The PDK used here is IHP SG13G2 with a modified .lib file: the timing, capacitance and power values were changed, while the .lef, .gds and wire RC files are unchanged. All results below are for the modified .lib, and differ from what the original PDK gives.

$ cat src/rtl/comparator_seq_ctrl.sv
// Iterative wide-operand magnitude compare controller: walks operand nibbles MSB-first through an
// external comparator_4b, chaining its cascade inputs from the previous nibble's registered result.
module comparator_seq_ctrl #(
  parameter int WIDTH      = 16,
  parameter bit EARLY_EXIT = 1'b1
) (
  input  logic             clk,
  input  logic             rst_n,
  input  logic             start_valid,
  output logic             start_ready,
  input  logic [WIDTH-1:0] op_a,
  input  logic [WIDTH-1:0] op_b,
  output logic [3:0]       nib_a,
  output logic [3:0]       nib_b,
  output logic             casc_l,
  output logic             casc_g,
  output logic             casc_m,
  input  logic             cmp_l,
  input  logic             cmp_g,
  input  logic             cmp_m,
  output logic             res_valid,
  input  logic             res_ready,
  output logic             res_l,
  output logic             res_g,
  output logic             res_m,
  output logic             err
);

  localparam int NIB = WIDTH / 4;
  localparam int IW  = (NIB > 1) ? $clog2(NIB) : 1;
  localparam logic [IW-1:0] IDX_LAST = IW'(NIB - 1);

  typedef enum logic [1:0] {IDLE, RUN, DONE} state_t;

  state_t           state;
  logic [WIDTH-1:0] a_reg;
  logic [WIDTH-1:0] b_reg;
  logic [IW-1:0]    idx;
  logic [IW+1:0]    bit_base;
  logic [WIDTH-1:0] a_shift;
  logic [WIDTH-1:0] b_shift;
  logic             one_hot;
  logic             decided;

  // Shift rather than indexed part-select keeps the select width independent of WIDTH.
  assign bit_base = {idx, 2'b00};
  assign a_shift  = a_reg >> bit_base;
  assign b_shift  = b_reg >> bit_base;

  always_comb begin
    nib_a = 4'h0;
    nib_b = 4'h0;
    if (state == RUN) begin
      nib_a = a_shift[3:0];
      nib_b = b_shift[3:0];
    end
  end

  assign one_hot = ({cmp_l, cmp_g, cmp_m} == 3'b100) ||
                   ({cmp_l, cmp_g, cmp_m} == 3'b010) ||
                   ({cmp_l, cmp_g, cmp_m} == 3'b001);
  assign decided = (idx == '0) || (EARLY_EXIT && (cmp_l || cmp_m));

  always_ff @(posedge clk or negedge rst_n) begin
    if (!rst_n) begin
      state       <= IDLE;
      a_reg       <= '0;
      b_reg       <= '0;
      idx         <= '0;
      casc_l      <= 1'b0;
      casc_g      <= 1'b0;
      casc_m      <= 1'b0;
      res_l       <= 1'b0;
      res_g       <= 1'b0;
      res_m       <= 1'b0;
      res_valid   <= 1'b0;
      err         <= 1'b0;
      start_ready <= 1'b1;
    end else begin
      case (state)
        IDLE: begin
          if (start_valid) begin
            a_reg       <= op_a;
            b_reg       <= op_b;
            idx         <= IDX_LAST;
            casc_l      <= 1'b0;
            casc_g      <= 1'b1;
            casc_m      <= 1'b0;
            err         <= 1'b0;
            start_ready <= 1'b0;
            state       <= RUN;
          end
        end
        RUN: begin
          casc_l <= cmp_l;
          casc_g <= cmp_g;
          casc_m <= cmp_m;
          err    <= err | ~one_hot;
          if (decided) begin
            res_l     <= cmp_l;
            res_g     <= cmp_g;
            res_m     <= cmp_m;
            res_valid <= 1'b1;
            state     <= DONE;
          end else begin
            idx <= idx - 1'b1;
          end
        end
        DONE: begin
          // start_ready stays low here, so no accept can overlap the result handshake.
          if (res_ready) begin
            res_valid   <= 1'b0;
            start_ready <= 1'b1;
            state       <= IDLE;
          end
        end
        default: state <= IDLE;
      endcase
    end
  end

endmodule

$ cat config.mk
export PLATFORM = ihp-sg13g2
export DESIGN_NAME = comparator_seq_ctrl
export DESIGN_NICKNAME = d
export VERILOG_FILES = /design/src/rtl/comparator_seq_ctrl.sv
export SDC_FILE = /design/constraint.sdc
export NUM_CORES = 1
export LEC_CHECK = 0
export BUFFER_PORTS_ARGS = -buffer_cell sg13g2_buf_4
export CORE_ASPECT_RATIO = 1.75
export CORE_MARGIN = 25
export CORE_UTILIZATION = 55
export DETAILED_ROUTE_END_ITERATION = 6
export GPL_TIMING_DRIVEN = 0
export LIB_FILES = /design/modified/sg13g2_stdcell_typ_1p20V_25C.lib
export PLACE_DENSITY = 0.84
export SLEW_MARGIN = 20
export SYNTH_ARGS = -nofsm -noshare
export SYNTH_HDL_FRONTEND = slang
export SYNTH_SLANG_ARGS = --single-unit
$ cat constraint.sdc
create_clock -name clk -period 1.4 [get_ports clk]
set_input_delay 0 -clock clk [delete_from_list [all_inputs] [get_ports clk]]
set_output_delay 0 -clock clk [all_outputs]
set_load 0.02 [all_outputs]
$ cat ihp-sg13g2_excerpts/config.mk
# Some lines of ihp-sg13g2/config.mk
# The design's config.mk overrides what is set with ?=.
export DONT_USE_CELLS += \
sg13g2_lgcp_1 \
sg13g2_sighold \
sg13g2_slgcp_1 \
sg13g2_dfrbp_2
export MIN_ROUTING_LAYER    ?= Metal2
export MAX_ROUTING_LAYER    ?= Metal5
$ cat ihp-sg13g2_excerpts/tech.lef
# Some lines of ihp-sg13g2/lef/sg13g2_tech.lef
LAYER Metal1
  TYPE ROUTING ;
  DIRECTION HORIZONTAL ;
  PITCH 0.42 ;
  WIDTH 0.16 ;
END Metal1
LAYER Metal2
  TYPE ROUTING ;
  DIRECTION VERTICAL ;
  PITCH 0.48 ;
  WIDTH 0.20 ;
END Metal2
LAYER Metal3
  TYPE ROUTING ;
  DIRECTION HORIZONTAL ;
  PITCH 0.42 ;
  WIDTH 0.20 ;
END Metal3
LAYER Metal4
  TYPE ROUTING ;
  DIRECTION VERTICAL ;
  PITCH 0.48 ;
  WIDTH 0.20 ;
END Metal4
LAYER Metal5
  TYPE ROUTING ;
  DIRECTION HORIZONTAL ;
  PITCH 0.42 ;
  WIDTH 0.20 ;
END Metal5
# Some lines of ihp-sg13g2/lef/sg13g2_stdcell.lef
SITE CoreSite
  CLASS CORE ;
  SIZE 0.48 BY 3.78 ;
END CoreSite
$ cat ihp-sg13g2_excerpts/setRC.tcl
# Some lines of ihp-sg13g2/setRC.tcl
# Resistance in kohm and capacitance in pF, per um of wire. Final timing uses extracted values instead.
set_layer_rc -layer Metal2 -resistance 2.53519E-03 -capacitance 1.69121E-04
set_layer_rc -layer Metal3 -resistance 1.54329E-03 -capacitance 1.82832E-04
set_layer_rc -layer Metal4 -resistance 6.31424E-04 -capacitance 1.66454E-04
set_layer_rc -layer Metal5 -resistance 6.84051E-04 -capacitance 8.57431E-05
set_wire_rc -signal -resistance 2.07259E-03 -capacitance 1.73072E-04
set_wire_rc -clock -resistance 2.48603E-03 -capacitance 1.44812E-04
$ cat ihp-sg13g2_excerpts/modified/cells.lib
/* Modified .lib (not the original IHP SG13G2 values) */
/* Excerpt of the modified library that the flow read. It holds, for a selection of cell families,
   the type with the most total area after synthesis (run 1). It also covers part of the worst setup
   path after synthesis (run 1). Delay tables are given for some arcs of that path, cut to the rows
   and columns near its slews and loads. Where several tables fit an arc's edges, the slowest sets
   its delay; tables that set no delay on this path are left out. The other tables are samples, cut
   to their first index points. Everything else is left out. */
/* /design/modified/sg13g2_stdcell_typ_1p20V_25C.lib (modified) */
library (sg13g2_stdcell_typ_1p20V_25C) {
  delay_model : table_lookup;
  capacitive_load_unit (1,pf);
  leakage_power_unit : "1pW";
  time_unit : "1ns";
  voltage_unit : "1V";
  nom_voltage : 1.2;
  power_lut_template (POWER_7x7ds1) {
    variable_1 : input_transition_time;
    variable_2 : total_output_net_capacitance;
  }
  lu_table_template (TIMING_DELAY_7x7ds1) {
    variable_1 : input_net_transition;
    variable_2 : total_output_net_capacitance;
  }
  power_lut_template (passive_POWER_7x1ds1) {
    variable_1 : input_transition_time;
  }
  cell (sg13g2_a21o_1) {
    area : 12.7008;
    cell_leakage_power : 107.641;
    pin (X) {
      direction : "output";
      function : "((A1*A2)+B1)";
      max_capacitance : 0.3;
      timing () {
        related_pin : "A1";
        timing_sense : positive_unate;
        timing_type : combinational;
        cell_rise (TIMING_DELAY_7x7ds1) {
          index_1 ("0.0186, 0.0966");
          index_2 ("0.001, 0.0234");
          values ( \
            "0.0395767, 0.0742154", \
            "0.0571551, 0.0918549" \
          );
        }
      }
    }
    pin (A1) {
      direction : "input";
      capacitance : 0.00285346;
    }
    pin (A2) {
      direction : "input";
      capacitance : 0.00294771;
    }
    pin (B1) {
      direction : "input";
      capacitance : 0.00276321;
    }
  }
  cell (sg13g2_and2_1) {
    area : 9.072;
    cell_leakage_power : 121.097;
    pin (X) {
      direction : "output";
      function : "(A*B)";
      max_capacitance : 0.3;
      timing () {
        related_pin : "A";
        timing_sense : positive_unate;
        timing_type : combinational;
        cell_rise (TIMING_DELAY_7x7ds1) {
          index_1 ("0.0186, 0.0966, 0.174");
          index_2 ("0.001, 0.0234");
          values ( \
            "0.0583418, 0.118872", \
            "0.0866687, 0.148056", \
            "0.105258, 0.167372" \
          );
        }
      }
      internal_power () {
        related_pin : "B";
        rise_power (POWER_7x7ds1) {
          index_1 ("0.0186, 0.0966, 0.174");
          index_2 ("0.001, 0.0234, 0.039");
          values ( \
            "0.00889983, 0.00935822, 0.00936089", \
            "0.00861905, 0.00902938, 0.0091391", \
            "0.0085679, 0.00890995, 0.00894954" \
          );
        }
      }
    }
    pin (A) {
      direction : "input";
      capacitance : 0.00195777;
    }
    pin (B) {
      direction : "input";
      capacitance : 0.00195281;
    }
  }
  cell (sg13g2_buf_8) {
    area : 23.5872;
    cell_leakage_power : 429.468;
    pin (X) {
      direction : "output";
      function : "A";
      max_capacitance : 2.4;
      timing () {
        related_pin : "A";
        timing_sense : positive_unate;
        timing_type : combinational;
        cell_fall (TIMING_DELAY_7x7ds1) {
          index_1 ("0.0186, 0.0966");
          index_2 ("0.001, 0.1872");
          values ( \
            "0.034042, 0.0694354", \
            "0.0541069, 0.0901535" \
          );
        }
      }
    }
    pin (A) {
      direction : "input";
      capacitance : 0.00745223;
    }
  }
  cell (sg13g2_dfrbpq_1) {
    area : 48.9888;
    cell_leakage_power : 331.835;
    pin (Q) {
      direction : "output";
      function : "IQ";
      max_capacitance : 0.3;
      timing () {
        related_pin : "CLK";
        timing_sense : non_unate;
        timing_type : rising_edge;
        cell_rise (TIMING_DELAY_7x7ds1) {
          index_1 ("0.0186, 0.0966, 0.174");
          index_2 ("0.001, 0.0234, 0.039");
          values ( \
            "0.140681, 0.1994, 0.238385", \
            "0.174495, 0.233732, 0.272821", \
            "0.197597, 0.256725, 0.295804" \
          );
        }
      }
    }
    pin (CLK) {
      direction : "input";
      capacitance : 0.00246502;
      internal_power () {
        rise_power (passive_POWER_7x1ds1) {
          index_1 ("0.0186, 0.0966, 0.174");
          values ( \
            "0.0112677, 0.0108737, 0.0109006" \
          );
        }
      }
    }
    pin (D) {
      direction : "input";
      capacitance : 0.00126346;
    }
    pin (RESET_B) {
      direction : "input";
      capacitance : 0.00452713;
    }
    ff (IQ,IQN) {
      clear : "RESET_B'";
      clocked_on : "CLK";
      next_state : "D";
    }
  }
  cell (sg13g2_inv_1) {
    area : 5.4432;
    cell_leakage_power : 40.9521;
    pin (Y) {
      direction : "output";
      function : "!(A)";
      max_capacitance : 0.3;
      timing () {
        related_pin : "A";
        timing_sense : negative_unate;
        timing_type : combinational;
        cell_rise (TIMING_DELAY_7x7ds1) {
          index_1 ("0.0186, 0.0966");
          index_2 ("0.001, 0.0234");
          values ( \
            "0.0127501, 0.0526361", \
            "0.0246967, 0.078975" \
          );
        }
      }
    }
    pin (A) {
      direction : "input";
      capacitance : 0.00237998;
    }
  }
  cell (sg13g2_mux2_1) {
    area : 18.144;
    cell_leakage_power : 211.852;
    pin (X) {
      direction : "output";
      function : "(!S*A0)+(S*A1)";
      max_capacitance : 0.3;
      timing () {
        related_pin : "S";
        timing_sense : negative_unate;
        timing_type : combinational;
        when : "(A0 * !A1)";
        cell_rise (TIMING_DELAY_7x7ds1) {
          index_1 ("0.0186, 0.0966");
          index_2 ("0.001, 0.0234");
          values ( \
            "0.105161, 0.168172", \
            "0.135465, 0.19857" \
          );
        }
      }
      internal_power () {
        related_pin : "S";
        rise_power (POWER_7x7ds1) {
          index_1 ("0.0186, 0.0966, 0.174");
          index_2 ("0.001, 0.0234, 0.039");
          values ( \
            "0.0109829, 0.0114434, 0.0114767", \
            "0.0108724, 0.0113095, 0.0113802", \
            "0.0108346, 0.0111861, 0.0112607" \
          );
        }
      }
    }
    pin (A0) {
      direction : "input";
      capacitance : 0.00316983;
    }
    pin (A1) {
      direction : "input";
      capacitance : 0.00328846;
    }
    pin (S) {
      direction : "input";
      capacitance : 0.00575735;
    }
  }
  cell (sg13g2_nand2b_1) {
    area : 9.072;
    cell_leakage_power : 86.1741;
    pin (Y) {
      direction : "output";
      function : "!(!A_N*B)";
      max_capacitance : 0.3;
      timing () {
        related_pin : "A_N";
        timing_sense : positive_unate;
        timing_type : combinational;
        cell_rise (TIMING_DELAY_7x7ds1) {
          index_1 ("0.0186, 0.0966");
          index_2 ("0.001, 0.0234");
          values ( \
            "0.0369838, 0.0834697", \
            "0.0606632, 0.107554" \
          );
        }
      }
    }
    pin (A_N) {
      direction : "input";
      capacitance : 0.0017489;
    }
    pin (B) {
      direction : "input";
      capacitance : 0.00235979;
    }
  }
  cell (sg13g2_nor2_1) {
    area : 7.2576;
    cell_leakage_power : 63.0219;
    pin (Y) {
      direction : "output";
      function : "!(A+B)";
      max_capacitance : 0.3;
      timing () {
        related_pin : "A";
        timing_sense : negative_unate;
        timing_type : combinational;
        cell_fall (TIMING_DELAY_7x7ds1) {
          index_1 ("0.0186, 0.0966, 0.174");
          index_2 ("0.001, 0.0234");
          values ( \
            "0.0226323, 0.0689936", \
            "0.046293, 0.110922", \
            "0.0598616, 0.142781" \
          );
        }
      }
    }
    pin (A) {
      direction : "input";
      capacitance : 0.00240214;
    }
    pin (B) {
      direction : "input";
      capacitance : 0.00230606;
    }
  }
  cell (sg13g2_nor2b_2) {
    area : 12.7008;
    pin (Y) {
      direction : "output";
      function : "!(A+!B_N)";
      max_capacitance : 0.6;
      timing () {
        related_pin : "B_N";
        timing_sense : positive_unate;
        timing_type : combinational;
        cell_rise (TIMING_DELAY_7x7ds1) {
          index_1 ("0.0186, 0.0966");
          index_2 ("0.001, 0.0468, 0.078");
          values ( \
            "0.0707016, 0.192584, 0.273402", \
            "0.104926, 0.226914, 0.307989" \
          );
        }
      }
    }
    pin (A) {
      direction : "input";
      capacitance : 0.0044806;
    }
    pin (B_N) {
      direction : "input";
      capacitance : 0.00211757;
    }
  }
  cell (sg13g2_o21ai_1) {
    area : 9.072;
    cell_leakage_power : 81.0496;
    pin (Y) {
      direction : "output";
      function : "!((A1+A2)*B1)";
      max_capacitance : 0.3;
      timing () {
        related_pin : "A1";
        timing_sense : negative_unate;
        timing_type : combinational;
        cell_rise (TIMING_DELAY_7x7ds1) {
          index_1 ("0.0186, 0.0966");
          index_2 ("0.001, 0.0234, 0.039");
          values ( \
            "0.0461206, 0.154303, 0.228379", \
            "0.0657903, 0.176662, 0.250934" \
          );
        }
      }
    }
    pin (A1) {
      direction : "input";
      capacitance : 0.00387728;
    }
    pin (A2) {
      direction : "input";
      capacitance : 0.00384169;
    }
    pin (B1) {
      direction : "input";
      capacitance : 0.00369107;
    }
  }
  cell (sg13g2_or2_1) {
    area : 9.072;
    cell_leakage_power : 80.4265;
    pin (X) {
      direction : "output";
      function : "(A+B)";
      max_capacitance : 0.3;
      timing () {
        related_pin : "A";
        timing_sense : positive_unate;
        timing_type : combinational;
        cell_rise (TIMING_DELAY_7x7ds1) {
          index_1 ("0.0186, 0.0966, 0.174");
          index_2 ("0.001, 0.0234, 0.039");
          values ( \
            "0.0484754, 0.105213, 0.142566", \
            "0.0804361, 0.137624, 0.175022", \
            "0.101047, 0.158983, 0.196346" \
          );
        }
      }
    }
    pin (A) {
      direction : "input";
      capacitance : 0.00254281;
    }
    pin (B) {
      direction : "input";
      capacitance : 0.00236603;
    }
  }
  cell (sg13g2_xor2_1) {
    area : 14.5152;
    cell_leakage_power : 203.299;
    pin (X) {
      direction : "output";
      function : "(A^B)";
      max_capacitance : 0.3;
      timing () {
        related_pin : "A";
        timing_sense : non_unate;
        timing_type : combinational;
        cell_rise (TIMING_DELAY_7x7ds1) {
          index_1 ("0.0186, 0.0966, 0.174");
          index_2 ("0.001, 0.0234, 0.039");
          values ( \
            "0.0287758, 0.0934268, 0.137706", \
            "0.0427964, 0.109646, 0.154069", \
            "0.0513765, 0.123299, 0.168094" \
          );
        }
      }
    }
    pin (A) {
      direction : "input";
      capacitance : 0.00528565;
    }
    pin (B) {
      direction : "input";
      capacitance : 0.00472476;
    }
  }
}
(results with the modified .lib)
Word-level counts from Yosys, hierarchy flattened
Index checks and enable logic that the tools add are counted.
{"block": "word_totals", "regBits": 45, "elab_cells": 63, "output_inout_bits": 17, "inputBits": 39}
{"block": "classes", "n_mux": 20, "eq_ne": 9, "addsub": 1, "n_shift": 2, "n_bitwise": 2, "reduce_logical": 16}
{"cell": "$shr 16x4->4", "count": 2}
{"cell": "$pmux 1 s2", "count": 6}
{"cell": "$reduce_and 3->1", "count": 4}
{"cell": "$mux 2", "count": 5}
{"cell": "$mux 4", "count": 2}
{"cell": "$ne 2x2->1 const B", "count": 4}
{"cell": "$pmux 2 s3", "count": 1}
{"cell": "$reduce_and 2->1", "count": 3}
{"cell": "$reduce_bool 2->1", "count": 3}
{"cell": "$mux 1", "count": 5}
{"cell": "$logic_not 2->1", "count": 2}
{"cell": "$logic_or 1x1->1", "count": 4}
{"cell": "$pmux 2 s2", "count": 1}
{"cell": "$eq 3x1->1 const B", "count": 1}
{"cell": "$eq 3x2->1 const B", "count": 1}
{"cell": "$eq 3x3->1 const B", "count": 1}
{"cell": "$eq 2x1->1 const B", "count": 1}
{"cell": "$eq 2x2->1 const B", "count": 1}
{"cell": "$sub 2x1->2 const B", "count": 1}
{"cell": "$not 1->1", "count": 1}
{"cell": "$or 1x1->1", "count": 1}

Longest topological paths before layout
Gate-level depths: netlist (run 1).
{"block": "logic_depth", "depth_word": 6, "depth_mapped": 5}

Least setup slack after synthesis (run 1)
OpenSTA, ideal clock, no wires.
{"block": "synth_timing", "kind": "reg2reg", "startpoint": "reg state[0]", "endpoint": "reg a_reg[0]", "setup_time_ps": 105, "slack_ps": 739, "n_path_buf": 2, "t_arrival_ps": 557, "stages_incl_launch_ff": 6, "synth_period_minus_slack_ps": 661, "t_required_ps": 1295, "cell_sequence": "dfrbpq_1 > nor2b_2 > nor2_1 > buf_4 > buf_8 > mux2_1"}
{"block": "synth_via", "elab_chain_len": 2}
{"item": "start, declared", "line_no": "35", "source": "state_t state;"}
{"item": "start signal, assigned", "line_no": "66", "source": "state <= IDLE;"}
{"item": "start signal, assigned", "line_no": "91", "source": "state <= RUN;"}
{"item": "start signal, assigned", "line_no": "104", "source": "state <= DONE;"}
{"item": "$logic_not 2->1", "line_no": "80", "source": "case (state)"}
{"item": "$reduce_and 2->1 (no source line)"}
{"item": "end signal, assigned", "line_no": "83", "source": "a_reg <= op_a;"}
{"item": "end, declared", "line_no": "36", "source": "logic [WIDTH-1:0] a_reg;"}
Every way passes these cells.
A chain may end at the register's enable or synchronous reset.

Worst setup path after layout (run 1)
{"block": "layout_timing", "startpoint": "reg idx[0]", "endpoint": "out nib_b[0]"}
{"block": "layout_via", "elab_chain_len": 2}
{"item": "start, declared", "line_no": "38", "source": "logic [IW-1:0] idx;"}
{"item": "start signal, assigned", "line_no": "106", "source": "idx <= idx - 1'b1;"}
{"item": "$shr 16x4->4", "line_no": "48", "source": "assign b_shift = b_reg >> bit_base;"}
{"item": "$mux 4", "line_no": "53", "source": "if (state == RUN) begin"}
{"item": "end, declared", "line_no": "14", "source": "output logic [3:0] nib_b,"}
Every way passes these cells.

The excerpt's cells in the synthesized netlist (run 1)
{"cell": "dfrbpq_1", "count": 45, "area_um2": 2204.5}
{"cell": "mux2_1", "count": 33, "area_um2": 598.8}
{"cell": "and2_1", "count": 10, "area_um2": 90.7}
{"cell": "o21ai_1", "count": 8, "area_um2": 72.6}
{"cell": "buf_8", "count": 3, "area_um2": 70.8}
{"cell": "a21o_1", "count": 4, "area_um2": 50.8}
{"cell": "nor2_1", "count": 6, "area_um2": 43.5}
{"cell": "inv_1", "count": 6, "area_um2": 32.7}
{"cell": "nand2b_1", "count": 3, "area_um2": 27.2}
{"cell": "or2_1", "count": 2, "area_um2": 18.1}
{"cell": "xor2_1", "count": 1, "area_um2": 14.5}
{"cell": "nor2b_2", "count": 1, "area_um2": 12.7}
{"cell": "types not in the excerpt (10)", "count": 24, "area_um2": 468.0}
{"cell": "total", "count": 146, "area_um2": 3704.9}

Cell delays on the worst setup path before layout (run 1)
OpenSTA, ideal clock, no wires.
{"block": "synth_launch", "kind": "reg2reg", "launch_clk_at_ns": 0.0000}
{"cell": "dfrbpq_1", "pins": "CLK -> Q", "edge_in_out": "rise -> rise", "in_slew_ns": 0.0000, "output_load_pF": 0.0167, "arc_delay_ns": 0.1737, "t_out_ns": 0.1737}
{"cell": "nor2b_2", "pins": "B_N -> Y", "edge_in_out": "rise -> rise", "in_slew_ns": 0.0697, "output_load_pF": 0.0161, "arc_delay_ns": 0.1334, "t_out_ns": 0.3072}
{"cell": "nor2_1", "pins": "A -> Y", "edge_in_out": "rise -> fall", "in_slew_ns": 0.0782, "output_load_pF": 0.0031, "arc_delay_ns": 0.0463, "t_out_ns": 0.3535}
{"cell": "buf_4", "pins": "A -> X", "edge_in_out": "fall -> fall", "in_slew_ns": 0.0291, "output_load_pF": 0.0391, "arc_delay_ns": 0.0507, "t_out_ns": 0.4042}
{"cell": "buf_8", "pins": "A -> X", "edge_in_out": "fall -> fall", "in_slew_ns": 0.0239, "output_load_pF": 0.0570, "arc_delay_ns": 0.0461, "t_out_ns": 0.4503}
{"cell": "mux2_1", "pins": "S -> X", "edge_in_out": "fall -> rise", "in_slew_ns": 0.0199, "output_load_pF": 0.0012, "arc_delay_ns": 0.1064, "t_out_ns": 0.5567}
{"block": "synth_capture", "t_arrival_ns": 0.5567, "t_required_ns": 1.2952, "slack_ns": 0.7386}

(results with the modified .lib)
==> flow_summary.toml, run 1 <==
[logic_synthesis]
avgSynthCellArea_um2 = 25.38
syn_inst = 146
synth_top_area_share_pct = 59.50
synth_flop_cell = "dfrbpq_1"
synth_top_area_cell = "dfrbpq_1"
yosysWarnings = 1
ys_ff_latch = 45
synth.top_cells.by_count = "dfrbpq_1, mux2_1, and2_1"
synthTopCellsByArea = "dfrbpq_1, mux2_1, mux4_1"
syn_nets = 185
ys_types = 22
yosysMostFrequentCell = "dfrbpq_1"
yosysSeqAreaShare_pct = 59.50
syn_area_um2 = 3705

[cts]
clockRootBuffer = "buf_4"
clock_sinks = 45
clk_pin_slew_ps = 20
cts-htree-levels = 3
clock_latency_ps = 110
cts_tree = "done"
cts_made_buffers = 9
cts_max_path_buffers = 2

[floorplanning]
dieArea_um2 = 17770
pin_count = 56
tapCellCount = 0
die-width_um = 112.0
fp-row-count = 28
die-height_um = 158.6
start_util_pct = 56.98
core_area_um2 = 6503

[final_layout]
nFillCells = 269
antenna_cells = 0
finalNetCount = 267
seqCellArea_um2 = 2205
layout.cells.non_filler = 229
layout-drive-gt1-share_pct = 31.00
area_growth_pct = 29.14
multiInputGateArea_um2 = 1346

[timing]
worst_slew_pin_slew_ps = 210.3
max_freq_mhz = 1097
fin_skew_ps = 1.744
setup_viol = 0
relSlewSlack_pct = 91.61
slew_violations = 0
min_period_ps = 911.6
min_period_over_period_pct = 65.12
hold-worst-slack_ps = 38.64
setup_slack_ps = 488.4
setup_tns_ps = 0
rsz0062_at_grt = "false"
drv_fanout = 0
finalHoldViolCount = 0

[flow_run]
cap_violations = 0

[global_route]
track_usage_pct = 6.449
grt_pass1_vias = 1549
overflow = 0
grt_max_degree = 9
antenna_found_initial = 0
grt_pass1_wl_mm = 11.86

[placement]
gp_congestion = 0.5256
hpwl_mm = 6.336
port_buffers = 55
place_inst = 215
post-place-ws_ps = 520.1

[power]
power_density_nw_per_um2 = 1133
irDropWorstVdd_mv = 10.32
total_power_mw = 5.421
p_leak_nw = 128.8

[setup_path]
worst-path-buf-inv = 4
arrival_ps = 910
endpoint_kind = "output pin"
crit_chain = "buf_1 -> buf_4 -> buf_1 -> mux4_1 -> and2_1 -> buf_4"
crit_fanout = 8
required_ps = 1400
path_class = "reg2out"
r2r_slack_ps = 510
crit_family = "buffers and inverters"
startpoint_type = "flop"
slowest_delay_ps = 250
crit_slowest_cell = "mux4_1"

[routing]
viasPerCell = 6.170
drtAntennaViolNets = 0
dr.pass1.iters = 4
finalWirelength_mm = 7.766
drc = 0
drt-initial-drc-count = 74
route.detailed.wl_per_inst_um = 33.91
vias = 1413

[worst_hold_path]
hp-class = "in2reg"

[status]
status = "finished, final reports clean"
[where the power goes]
group / switching [mW] / internal [mW]
clock network: 0.256 / 0.402
logic: 0.611 / 1.29
registers: 0.240 / 2.62
[through the flow]
step                utilization [%]  cell area (µm²)
finish                        73.58             4785
global route                  73.58             4785
CTS                           73.58             4785
detailed placement            70.81             4605
global placement              69.25             4503
floorplan                         -             3705
[path summary, 6_finish.rpt]
check | from | end | depth (start not counted)
max | idx[0]$_DFFE_PN0P_ | nib_b[0] | 6
max reg2reg | state[0]$_DFFE_PN0P_ | a_reg[3]$_DFFE_PN0P_ | 6
min | op_b[14] | b_reg[14]$_DFFE_PN0P_ | 2
min in group asynchronous | rst_n | casc_m$_DFFE_PN0P_ | 2
min reg2reg | casc_g$_DFFE_PN0P_ | casc_g$_DFFE_PN0P_ | 2
max in group asynchronous | rst_n | a_reg[7]$_DFFE_PN0P_ | 3
[area by class of cell]
| class | count | share of cell area (%) |
|---|---|---|
| buffer | 8 | 2.541 |
| clock buffer | 9 | 2.730 |
| clock inverter | 3 | 0.3413 |
| inverter | 6 | 0.6826 |
| sequential | 45 | 46.08 |
| multi-input combinational | 87 | 28.14 |
| timing repair buffer | 71 | 19.49 |
[logic make-up after synthesis]
family / share of synthesized area, %
flip-flops: 59.50
multiplexers: 24.93
AND/OR/NAND/NOR: 6.366
AO/OA/AOI/OAI: 4.650
buffers and inverters: 4.163
XOR/XNOR: 0.3918
[cells in the final DEF (no fill, tap or decap), drive strengths merged]
cell / synthesis / routed
a21o: 4 / 4
nand3: 1 / 1
a22oi: 2 / 2
dfrbpq: 45 / 45
dlygate4sd3: 0 / 2
nand2: 1 / 1
and2: 10 / 10
xor2: 1 / 1
nand2b: 3 / 3
a21oi: 3 / 3
inv: 6 / 9
buf: 8 / 86
nor2: 6 / 6
nor3: 2 / 2
o21ai: 8 / 8
mux2: 34 / 34
or2: 2 / 2
mux4: 8 / 8
nor2b: 2 / 2
[worst reg2reg max path: cells and delay by family, from the launching register on]
| kind | cells | stage delay (ps) |
|---|---|---|
| buf+inv | 3 | 240 |
| flops | 1 | 180 |
| mux | 1 | 180 |
| simple gates | 2 | 180 |
[per-layer routing]
layer   vias up  GRT usage, %  wire [µm]
Metal1      730             -          -
Metal2      661         17.91       4559
Metal3       22         8.745       3033
Metal4        0        0.1040        173
Metal5        -             0          0
[repair_timing]
action                    CTS  global route
setup buffers               0             0
resized for setup           0             0
hold buffers                2             0
hold endpoints to repair    2             0
Note: power is estimated with default switching activity, not from simulation.
==> run 2: changes to the inputs <==
CORE_UTILIZATION = 53   (was 55)
PLACE_DENSITY = 0.81   (was 0.84)
clock period = 0.9 ns   (was 1.4 ns; I/O delays follow)
(results with the modified .lib)
==> run 2 against run 1 <==
Worst setup slack worse by 430 ps. Total power is 55% higher. Clock power grew 55%. Routed wire length fell by 4.5%. Register-to-register slack got worse by 450 ps. Sequential share of layout area increased by 0.16 points. Clock skew grew 0.60 ps. Critical endpoint is now b_reg[8]$_DFFE_PN0P_.
==> flow_summary.toml, run 2 (synthesis gave the netlist of run 1 again) <==
[floorplanning]
pin_count = 56
fp-row-count = 28
tapCellCount = 0
start_util_pct = 56.10
core_area_um2 = 6604
die-height_um = 160.6
die-width_um = 113.2
dieArea_um2 = 18180

[setup_path]
crit_fanout = 8
required_ps = 900
r2r-start = "state[0]$_DFFE_PN0P_"
crit_start = "state[0]$_DFFE_PN0P_"
startpoint_type = "flop"
arrival_ps = 840
r2r_cells = 6
path_class = "reg2reg"
endpoint_kind = "flop"

[global_route]
grt_pass1_vias = 1533
overflow = 0
track_usage_pct = 6.007
grt_max_degree = 9
antenna_found_initial = 0
grt_pass1_wl_mm = 11.27

[cts]
cts_max_path_buffers = 2
cts_made_buffers = 9
cts_tree = "done"
clk_pin_slew_ps = 20
clock_latency_ps = 110
clockRootBuffer = "buf_4"
clock_sinks = 45
cts-htree-levels = 3

[routing]
vias = 1354
drt-initial-drc-count = 90
dr.pass1.iters = 4
wl_metal4_um = 88
wirelength_metal2_mm = 4.447
drc = 0
viasPerCell = 5.965
finalWirelength_mm = 7.418
metal3WireLength_mm = 2.882
drtAntennaViolNets = 0
route.detailed.wl_per_inst_um = 32.68

[worst_hold_path]
worstHoldPathCells = 3
hold_path_startpoint = "cmp_g"
hp-class = "in2reg"

[timing]
drv_fanout = 0
worst_slew_pin_slew_ps = 227.6
relSlewSlack_pct = 90.92
min_period_over_period_pct = 93.03
finalHoldViolCount = 0
setup_tns_ps = 0
rsz0062_at_grt = "false"
setup_viol = 0
fin_skew_ps = 2.346
slew_violations = 0
setup_slack_ps = 62.72
max_freq_mhz = 1194
min_period_ps = 837.3

[placement]
port_buffers = 55
gp_congestion = 0.5188
post-place-ws_ps = 19.18
place_inst = 214
hpwl_mm = 6.148

[final_layout]
layout.cells.non_filler = 227
area_growth_pct = 28.70
final_core_util_pct = 72.20
final_common_cell = "buf_4"
layout-drive-gt1-share_pct = 33.04
finalNetCount = 265
most-common-layout-cells = "buf_4, dfrbpq_1, mux2_1, buf_1, and2_1"
antenna_cells = 0

[power]
power_density_nw_per_um2 = 1766
p_leak_nw = 137.2
irDropWorstVdd_mv = 13.78

[status]
status = "finished, final reports clean"

[flow_run]
cap_violations = 0
## run 2: report_power, final
group	switching [mW]	total, mW	internal (mW)
combinational	0.925	2.95	2.02
clock	0.392	1.02	0.625
sequential	0.374	4.45	4.08
## run 2: final timing paths
check / slack (ps) / endpoint
max: 60 / b_reg[8]$_DFFE_PN0P_
min: 6 / casc_g$_DFFE_PN0P_
max reg2reg: 60 / b_reg[8]$_DFFE_PN0P_
min reg2reg: 230 / res_m$_DFFE_PN0P_
max in group asynchronous: 620 / res_valid$_DFFE_PN0P_
min in group asynchronous: 110 / casc_l$_DFFE_PN0P_
## run 2: layout make-up
type                    instances  area [µm²]
flip-flops and latches         45        2205
fillers                       274        1836
multi-input cells              87        1346
repair buffers                 69       916.3
clock buffers                   9       130.6
plain buffers                   8       121.6
inverters                       6       32.66
clock inverters                 3       16.33
## run 2: repair_timing
item | 4_1_cts | 5_1_grt
gates resized for setup | 1 | 3
hold endpoints to repair | 1 | 0
setup buffers | 0 | 0
hold buffers | 1 | 0
endpoints found under the setup margin | 5 | 23
gates cloned | 0 | 0
## run 2: worst max-delay path: stages (launching register included)
cell and delay (ps):
dfrbpq_1 200, nor2b_2 160, nor2_1 60, buf_4 60, buf_8 40, buf_2 70
mux2_1 130
## run 2: metrics by stage
| stage | hold WS (ps) | total power [mW] | cell area [µm²] |
|---|---|---|---|
| after floorplan | 61.56 | 6.229 | 3705 |
| after global placement | 106.5 | 7.231 | 4503 |
| after detailed placement | 112.8 | 7.421 | 4598 |
| after CTS | 2.873 | 8.459 | 4763 |
| after global routing | 0.2235 | 8.787 | 4768 |
| final | 6.187 | 8.420 | 4768 |
## run 2: routing by layer
metal   share of wire, %  GRT usage [%]
Metal3                39          8.038
Metal5                 0              0
Metal4               1.2        0.05144
Metal2                60          16.87
==> run 3: changes to the inputs <==
CORE_MARGIN = default   (was 25)
(results with the modified .lib)
==> run 3 against run 2 <==
Clock power is essentially flat. Combinational power is essentially flat. Clock skew fell by 0.69 ps. Routed wire length fell by 3.7%. Via count rose by 2.3%. Hold slack improved by 34 ps. Count of clock-buffer cells in the layout stayed put. Worst setup slack better by 5.5 ps. Critical path depth unchanged. First-iteration DRC count decreased by 37%. Largest power group unchanged. Highest routed layer unchanged.
==> flow_summary.toml, run 3 (synthesis gave the netlist of run 1 again) <==
[power]
comb_power_share_pct = 35.0
swShare_pct = 20.18
power_density_nw_per_um2 = 1761
irDropWorstVdd_mv = 17.84
power.internal_mw = 6.735
p_seq_share_pct = 52.8
p_leak_nw = 141.6
pwr-share-clk_pct = 12.1
p_sw_mw = 1.703

[floorplanning]
die-width_um = 98.20
core_area_um2 = 6655
die-height_um = 145.6
dieArea_um2 = 14300
start_util_pct = 55.67
tapCellCount = 0
fp-row-count = 28
pin_count = 56

[timing]
rsz0062_at_grt = "false"
drv_fanout = 0
setup_tns_ps = 0
finalHoldViolCount = 0
worst_slew_pin_slew_ps = 233.5
slew_violations = 0
fin_skew_ps = 1.655
max_freq_mhz = 1202
min_period_over_period_pct = 92.42
setup_viol = 0
relSlewSlack_pct = 90.69
min_period_ps = 831.7

[placement]
hpwl_mm = 5.887
port_buffers = 55
place_inst = 215
gp_congestion = 0.5059

[cts]
cts_setup_buffers = 0
cts_max_path_buffers = 2
clock_latency_ps = 110
cts-htree-levels = 3
clk_pin_slew_ps = 20
clock_sinks = 45
cts_made_buffers = 9
clockRootBuffer = "buf_4"
cts_tree = "done"

[setup_path]
r2r_slack_ps = 70
endpoint_kind = "flop"
arrival_ps = 830
path_class = "reg2reg"
required_ps = 900
crit_slowest_cell = "dfrbpq_1"
slowest_delay_ps = 190
startpoint_type = "flop"
crit_fanout = 8
crit_chain = "nor2b_2 -> nor2_1 -> buf_4 -> buf_8 -> buf_2 -> mux2_1"

[global_route]
grt_pass1_wl_mm = 11.05
track_usage_pct = 7.462
antenna_found_initial = 0
overflow = 0
grt_pass1_vias = 1497
grt_max_degree = 9

[final_layout]
nFillCells = 269
final_common_cell = "buf_4"
area_growth_pct = 29.33
layout-drive-gt1-share_pct = 32.75
antenna_cells = 0
layout.cells.non_filler = 229
finalNetCount = 267
most-common-layout-cells = "buf_4, dfrbpq_1, mux2_1, buf_1, and2_1"

[routing]
vias = 1385
dr.pass1.iters = 4
drc = 0
viasPerCell = 6.048
drt-initial-drc-count = 57
finalWirelength_mm = 7.144
route.detailed.wl_per_inst_um = 31.20
drtAntennaViolNets = 0

[status]
status = "finished, final reports clean"

[worst_hold_path]
hp-class = "in2reg"

[flow_run]
cap_violations = 0
-- run 3: critical path, delay by kind of cell (launching register included) --
family                 cells  cell delay, ps
and+or+nand+nor            2             190
DFF                        1             190
muxes                      1             160
buffers and inverters      3             200
-- run 3: what timing repair did --
| action | CTS | global route |
|---|---|---|
| resized for setup | 1 | 3 |
| endpoints found under the setup margin | 5 | 23 |
| hold endpoints to repair | 2 | 0 |
| hold buffers | 2 | 0 |
-- run 3: power by group through the flow --
stage	Clock (mW)	Sequential [mW]	Combinational, mW
after floorplan	0	4.42	1.81
after global routing	1.13	4.54	3.13
after global placement	0	4.42	2.80
final	1.02	4.46	2.96
after detailed placement	0	4.49	2.94
after CTS	1.04	4.47	2.96
-- run 3: final timing paths --
kind	to	startpoint	cells past startpoint
worst min-delay path	a_reg[0]$_DFFE_PN0P_	op_a[0]	2
min in group asynchronous	a_reg[8]$_DFFE_PN0P_	rst_n	2
worst min register to register	casc_g$_DFFE_PN0P_	casc_g$_DFFE_PN0P_	2
worst max-delay path	b_reg[8]$_DFFE_PN0P_	state[0]$_DFFE_PN0P_	6
worst max register to register	b_reg[8]$_DFFE_PN0P_	state[0]$_DFFE_PN0P_	6
max in group asynchronous	b_reg[11]$_DFFE_PN0P_	rst_n	3
-- run 3: per-layer routing --
metal	up-vias	GRT usage, %	wire length, µm
Metal5	-	0	0
Metal4	0	0	141
Metal3	27	9.642	2663
Metal1	728	-	-
Metal2	630	21.45	4340
-- run 3: final cells by class --
type | instances | area, µm² | area share (%)
buffer | 8 | 121.6 | 2.537
clock buffer | 9 | 130.6 | 2.726
timing repair buffer | 71 | 939.9 | 19.61
sequential | 45 | 2205 | 46.01
clock inverter | 3 | 16.33 | 0.3408
multi-input combinational | 87 | 1346 | 28.10
inverter | 6 | 32.66 | 0.6816
-- run 3: per-stage QoR --
stage          hold WS [ps]  cell area (µm²)  worst slack, ps  util (%)  power (mW)
6_report              40.22             4792            68.25     72.00       8.437
5_1_grt               29.65             4792           0.9417     72.00       8.799
4_1_cts               37.00             4786            9.038     71.92       8.464
3_5_place_dp          102.8             4605            25.06     69.19       7.421
3_3_place_gp          106.7             4503            169.2     67.67       7.218
2_1_floorplan         61.56             3705            238.6         -       6.229
